This design was run with a modified .lib file in place of the original IHP SG13G2 PDK's. Gate delays, capacitances and power were changed (see the excerpt below), so these are not the results of the original IHP SG13G2. The PDK's .lef, .gds and wire RC files are unchanged.

$ cat config.mk
export PLATFORM = ihp-sg13g2
export DESIGN_NAME = pipeline_hazard_ctrl
export DESIGN_NICKNAME = d
export VERILOG_FILES = /design/src/rtl/pipeline_hazard_ctrl.sv
export SDC_FILE = /design/constraint.sdc
export NUM_CORES = 1
export LEC_CHECK = 0
export ABC_AREA = 1
export BUFFER_PORTS_ARGS = -buffer_cell sg13g2_buf_4
export CAP_MARGIN = 20
export CORE_ASPECT_RATIO = 0.7
export CORE_UTILIZATION = 57
export CTS_CLUSTER_DIAMETER = 80
export DETAILED_ROUTE_END_ITERATION = 12
export GPL_TIMING_DRIVEN = 0
export LIB_FILES = /design/modified/sg13g2_stdcell_typ_1p20V_25C.lib
export PLACE_DENSITY = 0.82
export SYNTH_ARGS = -nofsm -noshare
export SYNTH_HDL_FRONTEND = slang
export SYNTH_SLANG_ARGS = --single-unit
$ cat constraint.sdc
create_clock -name clock -period 1.6 [get_ports clock]
set_input_delay 0.32 -clock clock [delete_from_list [all_inputs] [get_ports clock]]
set_output_delay 0.32 -clock clock [all_outputs]
set_load 0.01 [all_outputs]
$ cat src/rtl/pipeline_hazard_ctrl.sv
// Stall/flush sequencer for the 5-stage RV32 pipeline: startup flush, freeze,
// redirect and load-use handling, saturating perf counters and a hang detector.
module pipeline_hazard_ctrl #(
    parameter int unsigned STARTUP_CYCLES = 3,
    parameter int unsigned COUNT_W        = 32,
    parameter int unsigned FREEZE_TIMEOUT = 1024
) (
    input  logic               clock,
    input  logic               reset,
    input  logic               imem_busywait,
    input  logic               dmem_busywait,
    input  logic [4:0]         id_rs1,
    input  logic [4:0]         id_rs2,
    input  logic               id_rs1_used,
    input  logic               id_rs2_used,
    input  logic               ex_valid,
    input  logic               ex_memRead,
    input  logic [4:0]         ex_des_register,
    input  logic               ex_branch_taken,
    input  logic               ex_jump,
    input  logic               clear_counters,
    output logic               pc_write,
    output logic               pc_redirect,
    output logic               pipe_busywait,
    output logic               hold_if_id,
    output logic               flush_if_id,
    output logic               flush_id_ex,
    output logic               flush_ex_mem,
    output logic [COUNT_W-1:0] stall_count,
    output logic [COUNT_W-1:0] flush_count,
    output logic               hang_error
);

    localparam int unsigned FRZ_W = $clog2(FREEZE_TIMEOUT + 1);

    typedef enum logic {STARTUP, RUN} state_t;

    state_t             state;
    logic [3:0]         startup_cnt;
    logic [FRZ_W-1:0]   freeze_cnt;

    logic freeze;
    logic redirect;
    logic load_use;
    logic stall_inc;
    logic flush_inc;

    assign freeze   = imem_busywait | dmem_busywait;
    assign redirect = ex_valid & (ex_branch_taken | ex_jump);
    assign load_use = ex_valid & ex_memRead & (ex_des_register != 5'd0) &
                      ((id_rs1_used & (id_rs1 == ex_des_register)) |
                       (id_rs2_used & (id_rs2 == ex_des_register)));

    assign stall_inc = (state == RUN) & (freeze | (~redirect & load_use));
    assign flush_inc = (state == RUN) & ~freeze & redirect;

    // Reset is folded in so the flush outputs are already active in the reset cycle.
    always_comb begin
        pc_write      = 1'b0;
        pc_redirect   = 1'b0;
        pipe_busywait = 1'b0;
        hold_if_id    = 1'b0;
        flush_if_id   = 1'b0;
        flush_id_ex   = 1'b0;
        flush_ex_mem  = 1'b0;
        if (reset || state == STARTUP) begin
            flush_if_id  = 1'b1;
            flush_id_ex  = 1'b1;
            flush_ex_mem = 1'b1;
        end else if (freeze) begin
            pipe_busywait = 1'b1;
        end else if (redirect) begin
            pc_write    = 1'b1;
            pc_redirect = 1'b1;
            flush_if_id = 1'b1;
            flush_id_ex = 1'b1;
        end else if (load_use) begin
            hold_if_id  = 1'b1;
            flush_id_ex = 1'b1;
        end else begin
            pc_write = 1'b1;
        end
    end

    always_ff @(posedge clock) begin
        if (reset) begin
            state       <= STARTUP;
            startup_cnt <= 4'(STARTUP_CYCLES - 1);
            freeze_cnt  <= '0;
            stall_count <= '0;
            flush_count <= '0;
            hang_error  <= 1'b0;
        end else begin
            case (state)
                STARTUP: begin
                    freeze_cnt <= '0;
                    if (startup_cnt == 4'd0)
                        state <= RUN;
                    else
                        startup_cnt <= startup_cnt - 4'd1;
                end
                RUN: begin
                    if (freeze) begin
                        if (freeze_cnt != FRZ_W'(FREEZE_TIMEOUT))
                            freeze_cnt <= freeze_cnt + 1'b1;
                        // Set on the edge that completes the FREEZE_TIMEOUT-th freeze cycle.
                        if (freeze_cnt >= FRZ_W'(FREEZE_TIMEOUT - 1))
                            hang_error <= 1'b1;
                    end else begin
                        freeze_cnt <= '0;
                    end
                end
                default: state <= STARTUP;
            endcase

            if (clear_counters) begin
                stall_count <= '0;
                flush_count <= '0;
            end else begin
                if (stall_inc && stall_count != '1)
                    stall_count <= stall_count + 1'b1;
                if (flush_inc && flush_count != '1)
                    flush_count <= flush_count + 1'b1;
            end
        end
    end

endmodule

$ cat ihp-sg13g2_excerpts/config.mk
# From ihp-sg13g2/config.mk (excerpt)
# The design's config.mk overrides what is set with ?=.
export DONT_USE_CELLS += \
sg13g2_lgcp_1 \
sg13g2_sighold \
sg13g2_slgcp_1 \
sg13g2_dfrbp_2
export CORE_MARGIN ?= 17.5
export PLACE_DENSITY ?= 0.65
export MIN_ROUTING_LAYER    ?= Metal2
export MAX_ROUTING_LAYER    ?= Metal5
$ cat ihp-sg13g2_excerpts/tech.lef
# From ihp-sg13g2/lef/sg13g2_tech.lef (excerpt)
LAYER Metal2
  TYPE ROUTING ;
  DIRECTION VERTICAL ;
  PITCH 0.48 ;
  WIDTH 0.20 ;
END Metal2
LAYER Metal3
  TYPE ROUTING ;
  DIRECTION HORIZONTAL ;
  PITCH 0.42 ;
  WIDTH 0.20 ;
END Metal3
LAYER Metal4
  TYPE ROUTING ;
  DIRECTION VERTICAL ;
  PITCH 0.48 ;
  WIDTH 0.20 ;
END Metal4
LAYER Metal5
  TYPE ROUTING ;
  DIRECTION HORIZONTAL ;
  PITCH 0.42 ;
  WIDTH 0.20 ;
END Metal5
# From ihp-sg13g2/lef/sg13g2_stdcell.lef (excerpt)
SITE CoreSite
  CLASS CORE ;
  SIZE 0.48 BY 3.78 ;
END CoreSite
$ cat ihp-sg13g2_excerpts/setRC.tcl
# From ihp-sg13g2/setRC.tcl (excerpt)
# Resistance in kohm and capacitance in pF, per um of wire. Final timing uses extracted values instead.
set_layer_rc -layer Metal2 -resistance 2.53519E-03 -capacitance 1.69121E-04
set_layer_rc -layer Metal3 -resistance 1.54329E-03 -capacitance 1.82832E-04
set_layer_rc -layer Metal4 -resistance 6.31424E-04 -capacitance 1.66454E-04
set_layer_rc -layer Metal5 -resistance 6.84051E-04 -capacitance 8.57431E-05
set_wire_rc -signal -resistance 2.07259E-03 -capacitance 1.73072E-04
set_wire_rc -clock -resistance 2.48603E-03 -capacitance 1.44812E-04
$ cat ihp-sg13g2_excerpts/modified/cells.lib
/* modified .lib: these are not the original PDK's values */
/* An excerpt, not the whole library; the values are the modified ones that the flow read. Cells:
   for some kinds of gate, the type with the most total area after synthesis. Some cells of the
   worst setup path after synthesis are included. Some of that path's arcs have their delay table,
   with only the index points near the path's slews and loads. Further tables are examples, with
   their first few index points only. Everything else is left out. */
/* /design/modified/sg13g2_stdcell_typ_1p20V_25C.lib (modified) */
library (sg13g2_stdcell_typ_1p20V_25C) {
  delay_model : table_lookup;
  capacitive_load_unit (1,pf);
  leakage_power_unit : "1pW";
  time_unit : "1ns";
  voltage_unit : "1V";
  input_threshold_pct_fall : 50;
  input_threshold_pct_rise : 50;
  nom_voltage : 1.2;
  output_threshold_pct_fall : 50;
  output_threshold_pct_rise : 50;
  slew_lower_threshold_pct_fall : 20;
  slew_lower_threshold_pct_rise : 20;
  slew_upper_threshold_pct_fall : 80;
  slew_upper_threshold_pct_rise : 80;
  power_lut_template (POWER_7x7ds1) {
    variable_1 : input_transition_time;
    variable_2 : total_output_net_capacitance;
  }
  lu_table_template (TIMING_DELAY_7x7ds1) {
    variable_1 : input_net_transition;
    variable_2 : total_output_net_capacitance;
  }
  power_lut_template (passive_POWER_7x1ds1) {
    variable_1 : input_transition_time;
  }
  cell (sg13g2_a21oi_1) {
    area : 9.072;
    cell_leakage_power : 77.8444;
    pin (Y) {
      direction : "output";
      function : "!((A1*A2)+B1)";
      timing () {
        related_pin : "A1";
        timing_sense : negative_unate;
        timing_type : combinational;
        cell_rise (TIMING_DELAY_7x7ds1) {
          index_1 ("0.0186, 0.0966, 0.174");
          index_2 ("0.001, 0.0234");
          values ( \
            "0.0530085, 0.201934", \
            "0.082092, 0.238613", \
            "0.0980124, 0.269451" \
          );
        }
      }
    }
    pin (A1) {
      direction : "input";
      capacitance : 0.00286322;
    }
    pin (A2) {
      direction : "input";
      capacitance : 0.00289702;
    }
    pin (B1) {
      direction : "input";
      capacitance : 0.00273438;
    }
  }
  cell (sg13g2_and3_1) {
    area : 12.7008;
    cell_leakage_power : 85.064;
    pin (X) {
      direction : "output";
      function : "(A*B*C)";
      timing () {
        related_pin : "A";
        timing_sense : positive_unate;
        timing_type : combinational;
        cell_rise (TIMING_DELAY_7x7ds1) {
          index_1 ("0.0186, 0.0966, 0.174");
          index_2 ("0.001, 0.0234");
          values ( \
            "0.0854054, 0.157233", \
            "0.115615, 0.187927", \
            "0.137607, 0.211377" \
          );
        }
      }
    }
    pin (A) {
      direction : "input";
      capacitance : 0.00218072;
    }
    pin (B) {
      direction : "input";
      capacitance : 0.00216239;
    }
    pin (C) {
      direction : "input";
      capacitance : 0.00216933;
    }
  }
  cell (sg13g2_buf_8) {
    area : 23.5872;
    cell_leakage_power : 436.395;
    pin (X) {
      direction : "output";
      function : "A";
      timing () {
        related_pin : "A";
        timing_sense : positive_unate;
        timing_type : combinational;
        cell_rise (TIMING_DELAY_7x7ds1) {
          index_1 ("0.0186, 0.0966");
          index_2 ("0.001, 0.1872");
          values ( \
            "0.0497247, 0.114553", \
            "0.0833739, 0.149249" \
          );
        }
        cell_fall (TIMING_DELAY_7x7ds1) {
          index_1 ("0.0186, 0.0966, 0.174");
          index_2 ("0.001, 0.1872");
          values ( \
            "0.0561063, 0.11444", \
            "0.0891762, 0.148586", \
            "0.111194, 0.17253" \
          );
        }
      }
    }
    pin (A) {
      direction : "input";
      capacitance : 0.00856578;
    }
  }
  cell (sg13g2_dfrbpq_1) {
    area : 48.9888;
    cell_leakage_power : 260.363;
    pin (Q) {
      direction : "output";
      function : "IQ";
      timing () {
        related_pin : "CLK";
        timing_sense : non_unate;
        timing_type : rising_edge;
        cell_rise (TIMING_DELAY_7x7ds1) {
          index_1 ("0.0186, 0.0966");
          index_2 ("0.001, 0.0234");
          values ( \
            "0.12036, 0.170598", \
            "0.14929, 0.199971" \
          );
        }
      }
    }
    pin (CLK) {
      direction : "input";
      capacitance : 0.00210496;
      internal_power () {
        rise_power (passive_POWER_7x1ds1) {
          index_1 ("0.0186, 0.0966, 0.174");
          values ( \
            "0.0115991, 0.0111935, 0.0112212" \
          );
        }
      }
    }
    pin (D) {
      direction : "input";
      capacitance : 0.00107891;
    }
    pin (RESET_B) {
      direction : "input";
      capacitance : 0.00386586;
    }
    ff (IQ,IQN) {
      clear : "RESET_B'";
      clocked_on : "CLK";
      next_state : "D";
    }
  }
  cell (sg13g2_inv_1) {
    area : 5.4432;
    cell_leakage_power : 54.8128;
    pin (Y) {
      direction : "output";
      function : "!(A)";
      internal_power () {
        related_pin : "A";
        rise_power (POWER_7x7ds1) {
          index_1 ("0.0186, 0.0966, 0.174");
          index_2 ("0.001, 0.0234, 0.039");
          values ( \
            "0.00226237, 0.00290927, 0.00290037", \
            "0.0022617, 0.00254917, 0.00266339", \
            "0.00253509, 0.00246617, 0.00253518" \
          );
        }
      }
    }
    pin (A) {
      direction : "input";
      capacitance : 0.00246601;
    }
  }
  cell (sg13g2_inv_2) {
    area : 7.2576;
    pin (Y) {
      direction : "output";
      function : "!(A)";
      timing () {
        related_pin : "A";
        timing_sense : negative_unate;
        timing_type : combinational;
        cell_fall (TIMING_DELAY_7x7ds1) {
          index_1 ("0.0186, 0.0966");
          index_2 ("0.001, 0.0468, 0.078");
          values ( \
            "0.0212824, 0.0881503, 0.130572", \
            "0.0420883, 0.144216, 0.190699" \
          );
        }
      }
    }
    pin (A) {
      direction : "input";
      capacitance : 0.0048804;
    }
  }
  cell (sg13g2_nand2_1) {
    area : 7.2576;
    cell_leakage_power : 85.3079;
    pin (Y) {
      direction : "output";
      function : "!(A*B)";
    }
    pin (A) {
      direction : "input";
      capacitance : 0.00274163;
    }
    pin (B) {
      direction : "input";
      capacitance : 0.00282921;
    }
  }
  cell (sg13g2_nand2_2) {
    area : 10.8864;
    pin (Y) {
      direction : "output";
      function : "!(A*B)";
      timing () {
        related_pin : "A";
        timing_sense : negative_unate;
        timing_type : combinational;
        cell_fall (TIMING_DELAY_7x7ds1) {
          index_1 ("0.0966, 0.174, 0.3294");
          index_2 ("0.001, 0.0468");
          values ( \
            "0.0496375, 0.173283", \
            "0.0616686, 0.20996", \
            "0.0778622, 0.267665" \
          );
        }
      }
    }
    pin (A) {
      direction : "input";
      capacitance : 0.00531204;
    }
    pin (B) {
      direction : "input";
      capacitance : 0.00542747;
    }
  }
  cell (sg13g2_nor2_1) {
    area : 7.2576;
    cell_leakage_power : 78.7773;
    pin (Y) {
      direction : "output";
      function : "!(A+B)";
      internal_power () {
        related_pin : "B";
        rise_power (POWER_7x7ds1) {
          index_1 ("0.0186, 0.0966");
          index_2 ("0.001, 0.0234, 0.039");
          values ( \
            "0.00328496, 0.00389937, 0.00390306", \
            "0.00316228, 0.00352688, 0.00357911" \
          );
        }
      }
    }
    pin (A) {
      direction : "input";
      capacitance : 0.0022197;
    }
    pin (B) {
      direction : "input";
      capacitance : 0.00213091;
    }
  }
  cell (sg13g2_nor4_2) {
    area : 21.7728;
    pin (Y) {
      direction : "output";
      function : "!(A+B+C+D)";
      timing () {
        related_pin : "D";
        timing_sense : negative_unate;
        timing_type : combinational;
        cell_rise (TIMING_DELAY_7x7ds1) {
          index_1 ("0.0186, 0.0966, 0.174");
          index_2 ("0.001, 0.0468, 0.078");
          values ( \
            "0.0466994, 0.254935, 0.393469", \
            "0.0649029, 0.274148, 0.413217", \
            "0.0783075, 0.294627, 0.433561" \
          );
        }
      }
    }
    pin (A) {
      direction : "input";
      capacitance : 0.00420398;
    }
    pin (B) {
      direction : "input";
      capacitance : 0.00417353;
    }
    pin (C) {
      direction : "input";
      capacitance : 0.0041406;
    }
    pin (D) {
      direction : "input";
      capacitance : 0.0040398;
    }
  }
  cell (sg13g2_o21ai_1) {
    area : 9.072;
    cell_leakage_power : 125.374;
    pin (Y) {
      direction : "output";
      function : "!((A1+A2)*B1)";
      timing () {
        related_pin : "A1";
        timing_sense : negative_unate;
        timing_type : combinational;
        cell_rise (TIMING_DELAY_7x7ds1) {
          index_1 ("0.0186, 0.0966, 0.174");
          index_2 ("0.001, 0.0234");
          values ( \
            "0.0661731, 0.221391", \
            "0.0943948, 0.253472", \
            "0.112745, 0.280927" \
          );
        }
      }
    }
    pin (A1) {
      direction : "input";
      capacitance : 0.00236009;
    }
    pin (A2) {
      direction : "input";
      capacitance : 0.00233842;
    }
    pin (B1) {
      direction : "input";
      capacitance : 0.00224674;
    }
  }
  cell (sg13g2_or2_1) {
    area : 9.072;
    cell_leakage_power : 60.8944;
    pin (X) {
      direction : "output";
      function : "(A+B)";
      timing () {
        related_pin : "A";
        timing_sense : positive_unate;
        timing_type : combinational;
        cell_rise (TIMING_DELAY_7x7ds1) {
          index_1 ("0.0186, 0.0966");
          index_2 ("0.001, 0.0234, 0.039");
          values ( \
            "0.076095, 0.16516, 0.223795", \
            "0.126266, 0.216038, 0.274744" \
          );
        }
      }
    }
    pin (A) {
      direction : "input";
      capacitance : 0.00212313;
    }
    pin (B) {
      direction : "input";
      capacitance : 0.00197552;
    }
  }
  cell (sg13g2_tiehi) {
    area : 7.2576;
    cell_leakage_power : 28.4524;
    pin (L_HI) {
      direction : "output";
      function : "1";
    }
  }
  cell (sg13g2_xnor2_1) {
    area : 14.5152;
    cell_leakage_power : 116.86;
    pin (Y) {
      direction : "output";
      function : "!(A^B)";
      timing () {
        related_pin : "A";
        timing_sense : non_unate;
        timing_type : combinational;
        cell_rise (TIMING_DELAY_7x7ds1) {
          index_1 ("0.0186, 0.0966");
          index_2 ("0.001, 0.0234");
          values ( \
            "0.069083, 0.236747", \
            "0.104061, 0.2776" \
          );
        }
      }
    }
    pin (A) {
      direction : "input";
      capacitance : 0.00399147;
    }
    pin (B) {
      direction : "input";
      capacitance : 0.0036127;
    }
  }
}
Results with the modified .lib:
# Use of the excerpt's cells after synthesis
synth_cell_usage:
  columns: ["lib_cell", "n", "total_area_um2"]
  rows:
  - ["dfrbpq_1", 81, 3968.1]
  - ["nor2_1", 170, 1233.8]
  - ["inv_1", 96, 522.5]
  - ["xnor2_1", 23, 333.8]
  - ["nand2_1", 31, 225.0]
  - ["nor4_2", 9, 196.0]
  - ["buf_8", 7, 165.1]
  - ["nand2_2", 11, 119.8]
  - ["a21oi_1", 5, 45.4]
  - ["o21ai_1", 3, 27.2]
  - ["and3_1", 2, 25.4]
  - ["inv_2", 3, 21.8]
  - ["or2_1", 1, 9.1]
  - ["tiehi", 1, 7.3]
  - ["other types (17)", 211, 2001.2]
  - ["total", 654, 8901.4]

# Cell delays on the worst setup path before layout
# Ideal clock, no wire load.
synth_launch:
  kind: "reg-to-reg"
  launch_clk_at_ns: 0.0000
synth_path_arcs:
  columns: ["lib_cell", "arc", "edges", "in_slew_ns", "load_cap_pF", "cell_delay_ns"]
  rows:
  - ["dfrbpq_1", "CLK -> Q", "rise -> rise", 0.0000, 0.0212, 0.1586]
  - ["inv_2", "A -> Y", "rise -> fall", 0.0728, 0.0065, 0.0467]
  - ["nor4_2", "A -> Y", "fall -> rise", 0.0314, 0.0079, 0.1177]
  - ["nand2_2", "A -> Y", "rise -> fall", 0.0975, 0.0081, 0.0689]
  - ["nor4_2", "D -> Y", "fall -> rise", 0.0510, 0.0090, 0.0908]
  - ["nand2_2", "A -> Y", "rise -> fall", 0.1045, 0.0102, 0.0762]
  - ["nor4_2", "D -> Y", "fall -> rise", 0.0579, 0.0109, 0.1012]
  - ["nand2_2", "A -> Y", "rise -> fall", 0.1196, 0.0075, 0.0718]
  - ["nor4_2", "D -> Y", "fall -> rise", 0.0530, 0.0104, 0.0974]
  - ["nand2_2", "A -> Y", "rise -> fall", 0.1125, 0.0061, 0.0665]
  - ["nor4_2", "D -> Y", "fall -> rise", 0.0482, 0.0079, 0.0851]
  - ["nand2_2", "A -> Y", "rise -> fall", 0.0993, 0.0082, 0.0697]
  - ["nor3_2", "C -> Y", "fall -> rise", 0.0517, 0.0087, 0.0686]
  - ["buf_8", "A -> X", "rise -> rise", 0.0711, 0.0412, 0.0865]
  - ["nor2_2", "B -> Y", "rise -> fall", 0.0320, 0.0146, 0.0316]
  - ["buf_8", "A -> X", "fall -> fall", 0.0286, 0.0246, 0.0678]
  - ["nor2_1", "B -> Y", "fall -> rise", 0.0224, 0.0022, 0.0327]
  - ["nor2_1", "B -> Y", "rise -> fall", 0.0304, 0.0040, 0.0244]
  - ["nor2_2", "B -> Y", "fall -> rise", 0.0225, 0.0011, 0.0242]
synth_capture:
  arrival_time_ns: 1.3864
  required_time_ns: 1.5102
  path_slack_ns: 0.1239

Results with the modified .lib:
==> impl_metrics.tcl <==
set metrics [dict create \
    num_io_pins 98 \
    setup_viol 69 \
    port_buffers 96 \
    fp.dieW_um 184 \
    synth_top_area_cell "dfrbpq_1" \
    coreArea_um2 15200 \
    avgSynthCellArea_um2 13.6 \
    hp-start "reset" \
    clkLatencyLatePin_ns 0.27 \
    detail_route.first_pass.iterations 5 \
    synth_warnings 1 \
    routed_wl_mm 42.3 \
    n_antenna_cell 0 \
    r2r_end "stall_count[27]" \
    seq_area_frac_synth_pct 44.6 \
    yosysTopAreaCellShare_pct 44.6 \
    hold_path.class "input pin to flop" \
    path_class "flop to flop" \
    layout_common_cells "buf_1 (156), nor2_2 (100), buf_4 (98)" \
    syn_to_final_growth_pct 65.1 \
    cts_tree "done" \
    nFillCells 180 \
    die_h_um 140 \
    fin_cells 1024 \
    cp-start-kind "flop" \
    r2r_setup_slack_ns -0.70 \
    syn_area_um2 8900 \
    min_delay_worst_endpoint "freeze_cnt[10]" \
    violations "max-fanout violations, negative setup slack" \
    num_tap_cells 0 \
    wl_metal2_mm 17.4 \
    grt_pass1_vias 6402 \
    maxSlewViolCount 0 \
    antenna_found_initial 0 \
    share_comb_of_total_power_pct 11.5 \
    fmax_mhz 435 \
    min_period_over_period_pct 144 \
    setup_ws_ns -0.697 \
    synthXorXnorAreaFrac_pct 3.91 \
    swShare_pct 17.7 \
    drc 0 \
    final_common_cell "buf_1" \
    crit_fanout 4 \
    layout-drive-gt1-share_pct 39.5 \
    hold_buffers 0 \
    avgViaCountPerCell 7.13 \
    status "finished, violations left" \
    gp_congestion 0.518 \
    htree_levels 4 \
    report.final.hold_viol_count 0 \
    finClkSkew_ns 0.00426 \
    yosys-top-cells-area "dfrbpq_1 (45%), nor2_1 (14%), nor3_1 (11%)" \
    track_usage_pct 17.3 \
    fin_util_pct 96.8 \
    drt-initial-drc-count 1450 \
    grt-ovfl-total 0 \
    cts_buffer_depth 2 \
    end_kind "flop" \
    critical_path_arrival_ns 2.47 \
    synth-compound-area-share_pct 1.36 \
    dieArea_um2 25700 \
    power_w 0.00679 \
    core.rowCount 27 \
    vias 7297 \
    fin_crit_ns 2.30 \
    grt_pass1_wl_mm 49.6 \
    wl_metal4_mm 8.99 \
    pwr-share-clk_pct 44.5 \
    synthMuxAreaShare_pct 0 \
    wl_per_cell_um 41.3 \
    rsz0062_at_grt "yes" \
    placed_area_um2 11000 \
    clk_pin_slew_ns 0.03 \
    r2r_start "stall_count[0]" \
    dp_hpwl_mm 15.7 \
    hold-path-cell-count 2 \
    cellLeakagePower_nw 154 \
    ant_nets 0 \
    p_switching_w 0.00120 \
    nets 1037 \
    synth_cells 654 \
    worst_slew_pin_slew_ns 0.297 \
    fin_setup_tns_ns -38.89 \
    slew_headroom_pct 88.2 \
    cap_violations 0 \
    grt_start_max_net_pins 17 \
    cts-root-buf "buf_8" \
    p_int_w 0.00558 \
    cts_buffers 17 \
    sequentialPowerShare_pct 44.0 \
    synth_comb_area_leader "simple AND/OR/NAND/NOR gates" \
    fin_area_um2 14700 \
    power.density_nw_per_um2 462 \
    cp.required_ns 1.77 \
    metal3_length_mm 15.5 \
    synth_seq_cells 81 \
    ys_types 31 \
    peakVddDrop_mv 9.09 \
    cts_sinks 81 \
    initial_core_util_pct 58.6 \
    r2r_cells 20 \
    drv_fanout 1 \
    synthSimpleGateAreaFrac_pct 40.6 \
    dp_cells 853 \
]
## through the flow
| stage | setup slack [ns] | hold slack, ns |
|---|---|---|
| floorplan | 0.124 | 0.192 |
| global placement | -0.233 | 0.200 |
| detailed placement | -0.577 | 0.204 |
| CTS | -0.300 | 0.167 |
| global route | -0.710 | 0.180 |
| finish | -0.697 | 0.206 |
## worst max-delay path: stages (launching register included)
cell and delay, ns:
dfrbpq_2 0.17, nand2_2 0.13, nor4_2 0.13, nand2_2 0.10, nor4_2 0.14, nand2_2 0.10
nor4_2 0.14, nand2_2 0.11, nor4_2 0.21, nand2_2 0.14, nor4_2 0.15, nand2_2 0.10
nor3_2 0.09, buf_8 0.10, buf_16 0.06, buf_8 0.06, buf_16 0.06, nor3_2 0.03
nor2b_1 0.07, inv_1 0.07, nor2_1 0.04
## power by group through the flow
stage	clock [W]	sequential (W)	combinational, W
2_1_floorplan	0	0.00299	0.000264
3_3_place_gp	0	0.00299	0.000420
3_5_place_dp	0	0.00300	0.000471
4_1_cts	0.00291	0.00298	0.000590
5_1_grt	0.00308	0.00299	0.000800
6_report	0.00302	0.00299	0.000778
## final cells by class
type,count,area (um2),area share [%]
Sequential cell,81,3980,27.1
Timing Repair Buffer,261,3300,22.4
Clock buffer,32,858,5.84
Inverter,100,584,3.97
Multi-Input combinational cell,450,5050,34.3
Tie cell,81,588,4.00
Buffer,19,339,2.31
## kinds of logic after synthesis
kind of cell,Yosys count
AND/OR/NAND/NOR,414
AO/OA/AOI/OAI,12
flip-flops,81
XOR/XNOR,24
buffers and inverters,122
other,1
## sequential cells by signal, indices dropped and copies added (netlist names)
register	cells
flush_count	32
stall_count	32
hang_error	1
startup_cnt	4
freeze_cnt	11
state	1
## how the worst max path moves through the flow
stage	startpoint	endpoint	slack, ns	cells past startpoint
after floorplan	flush_count[2]	flush_count[8]	0.12	18
after global placement	ex_des_register[0]	stall_count[30]	-0.23	14
after detailed placement	flush_count[1]	flush_count[12]	-0.58	19
after CTS	flush_count[0]	flush_count[9]	-0.30	19
after global routing	stall_count[0]	stall_count[27]	-0.71	20
final	stall_count[0]	stall_count[27]	-0.70	20
## per-layer routing
metal   track usage, %  part of all wire [%]
Metal5          0.0964                  0.99
Metal4            5.09                    21
Metal3            22.8                    37
Metal2            44.4                    41
## timing repair
action	in CTS	in global routing
gates resized for setup	167	132
pin swaps	69	83
endpoints found under the setup margin	64	65
setup buffers	164	42
## synthesized netlist by cell type, drive strengths merged
library cell and count:
nor2b 36, or2 1, nor4 19, tiehi 1
nor2 178, a221oi 1, nand4 7, inv 100
a21o 1, nor3 109, nand2b 8, and3 2
dfrbpq 81, buf 22, nand2 42, xor2 1
xnor2 23, a21oi 5, a22oi 2, nand3 12
o21ai 3
(Power assumes the default switching activity.)
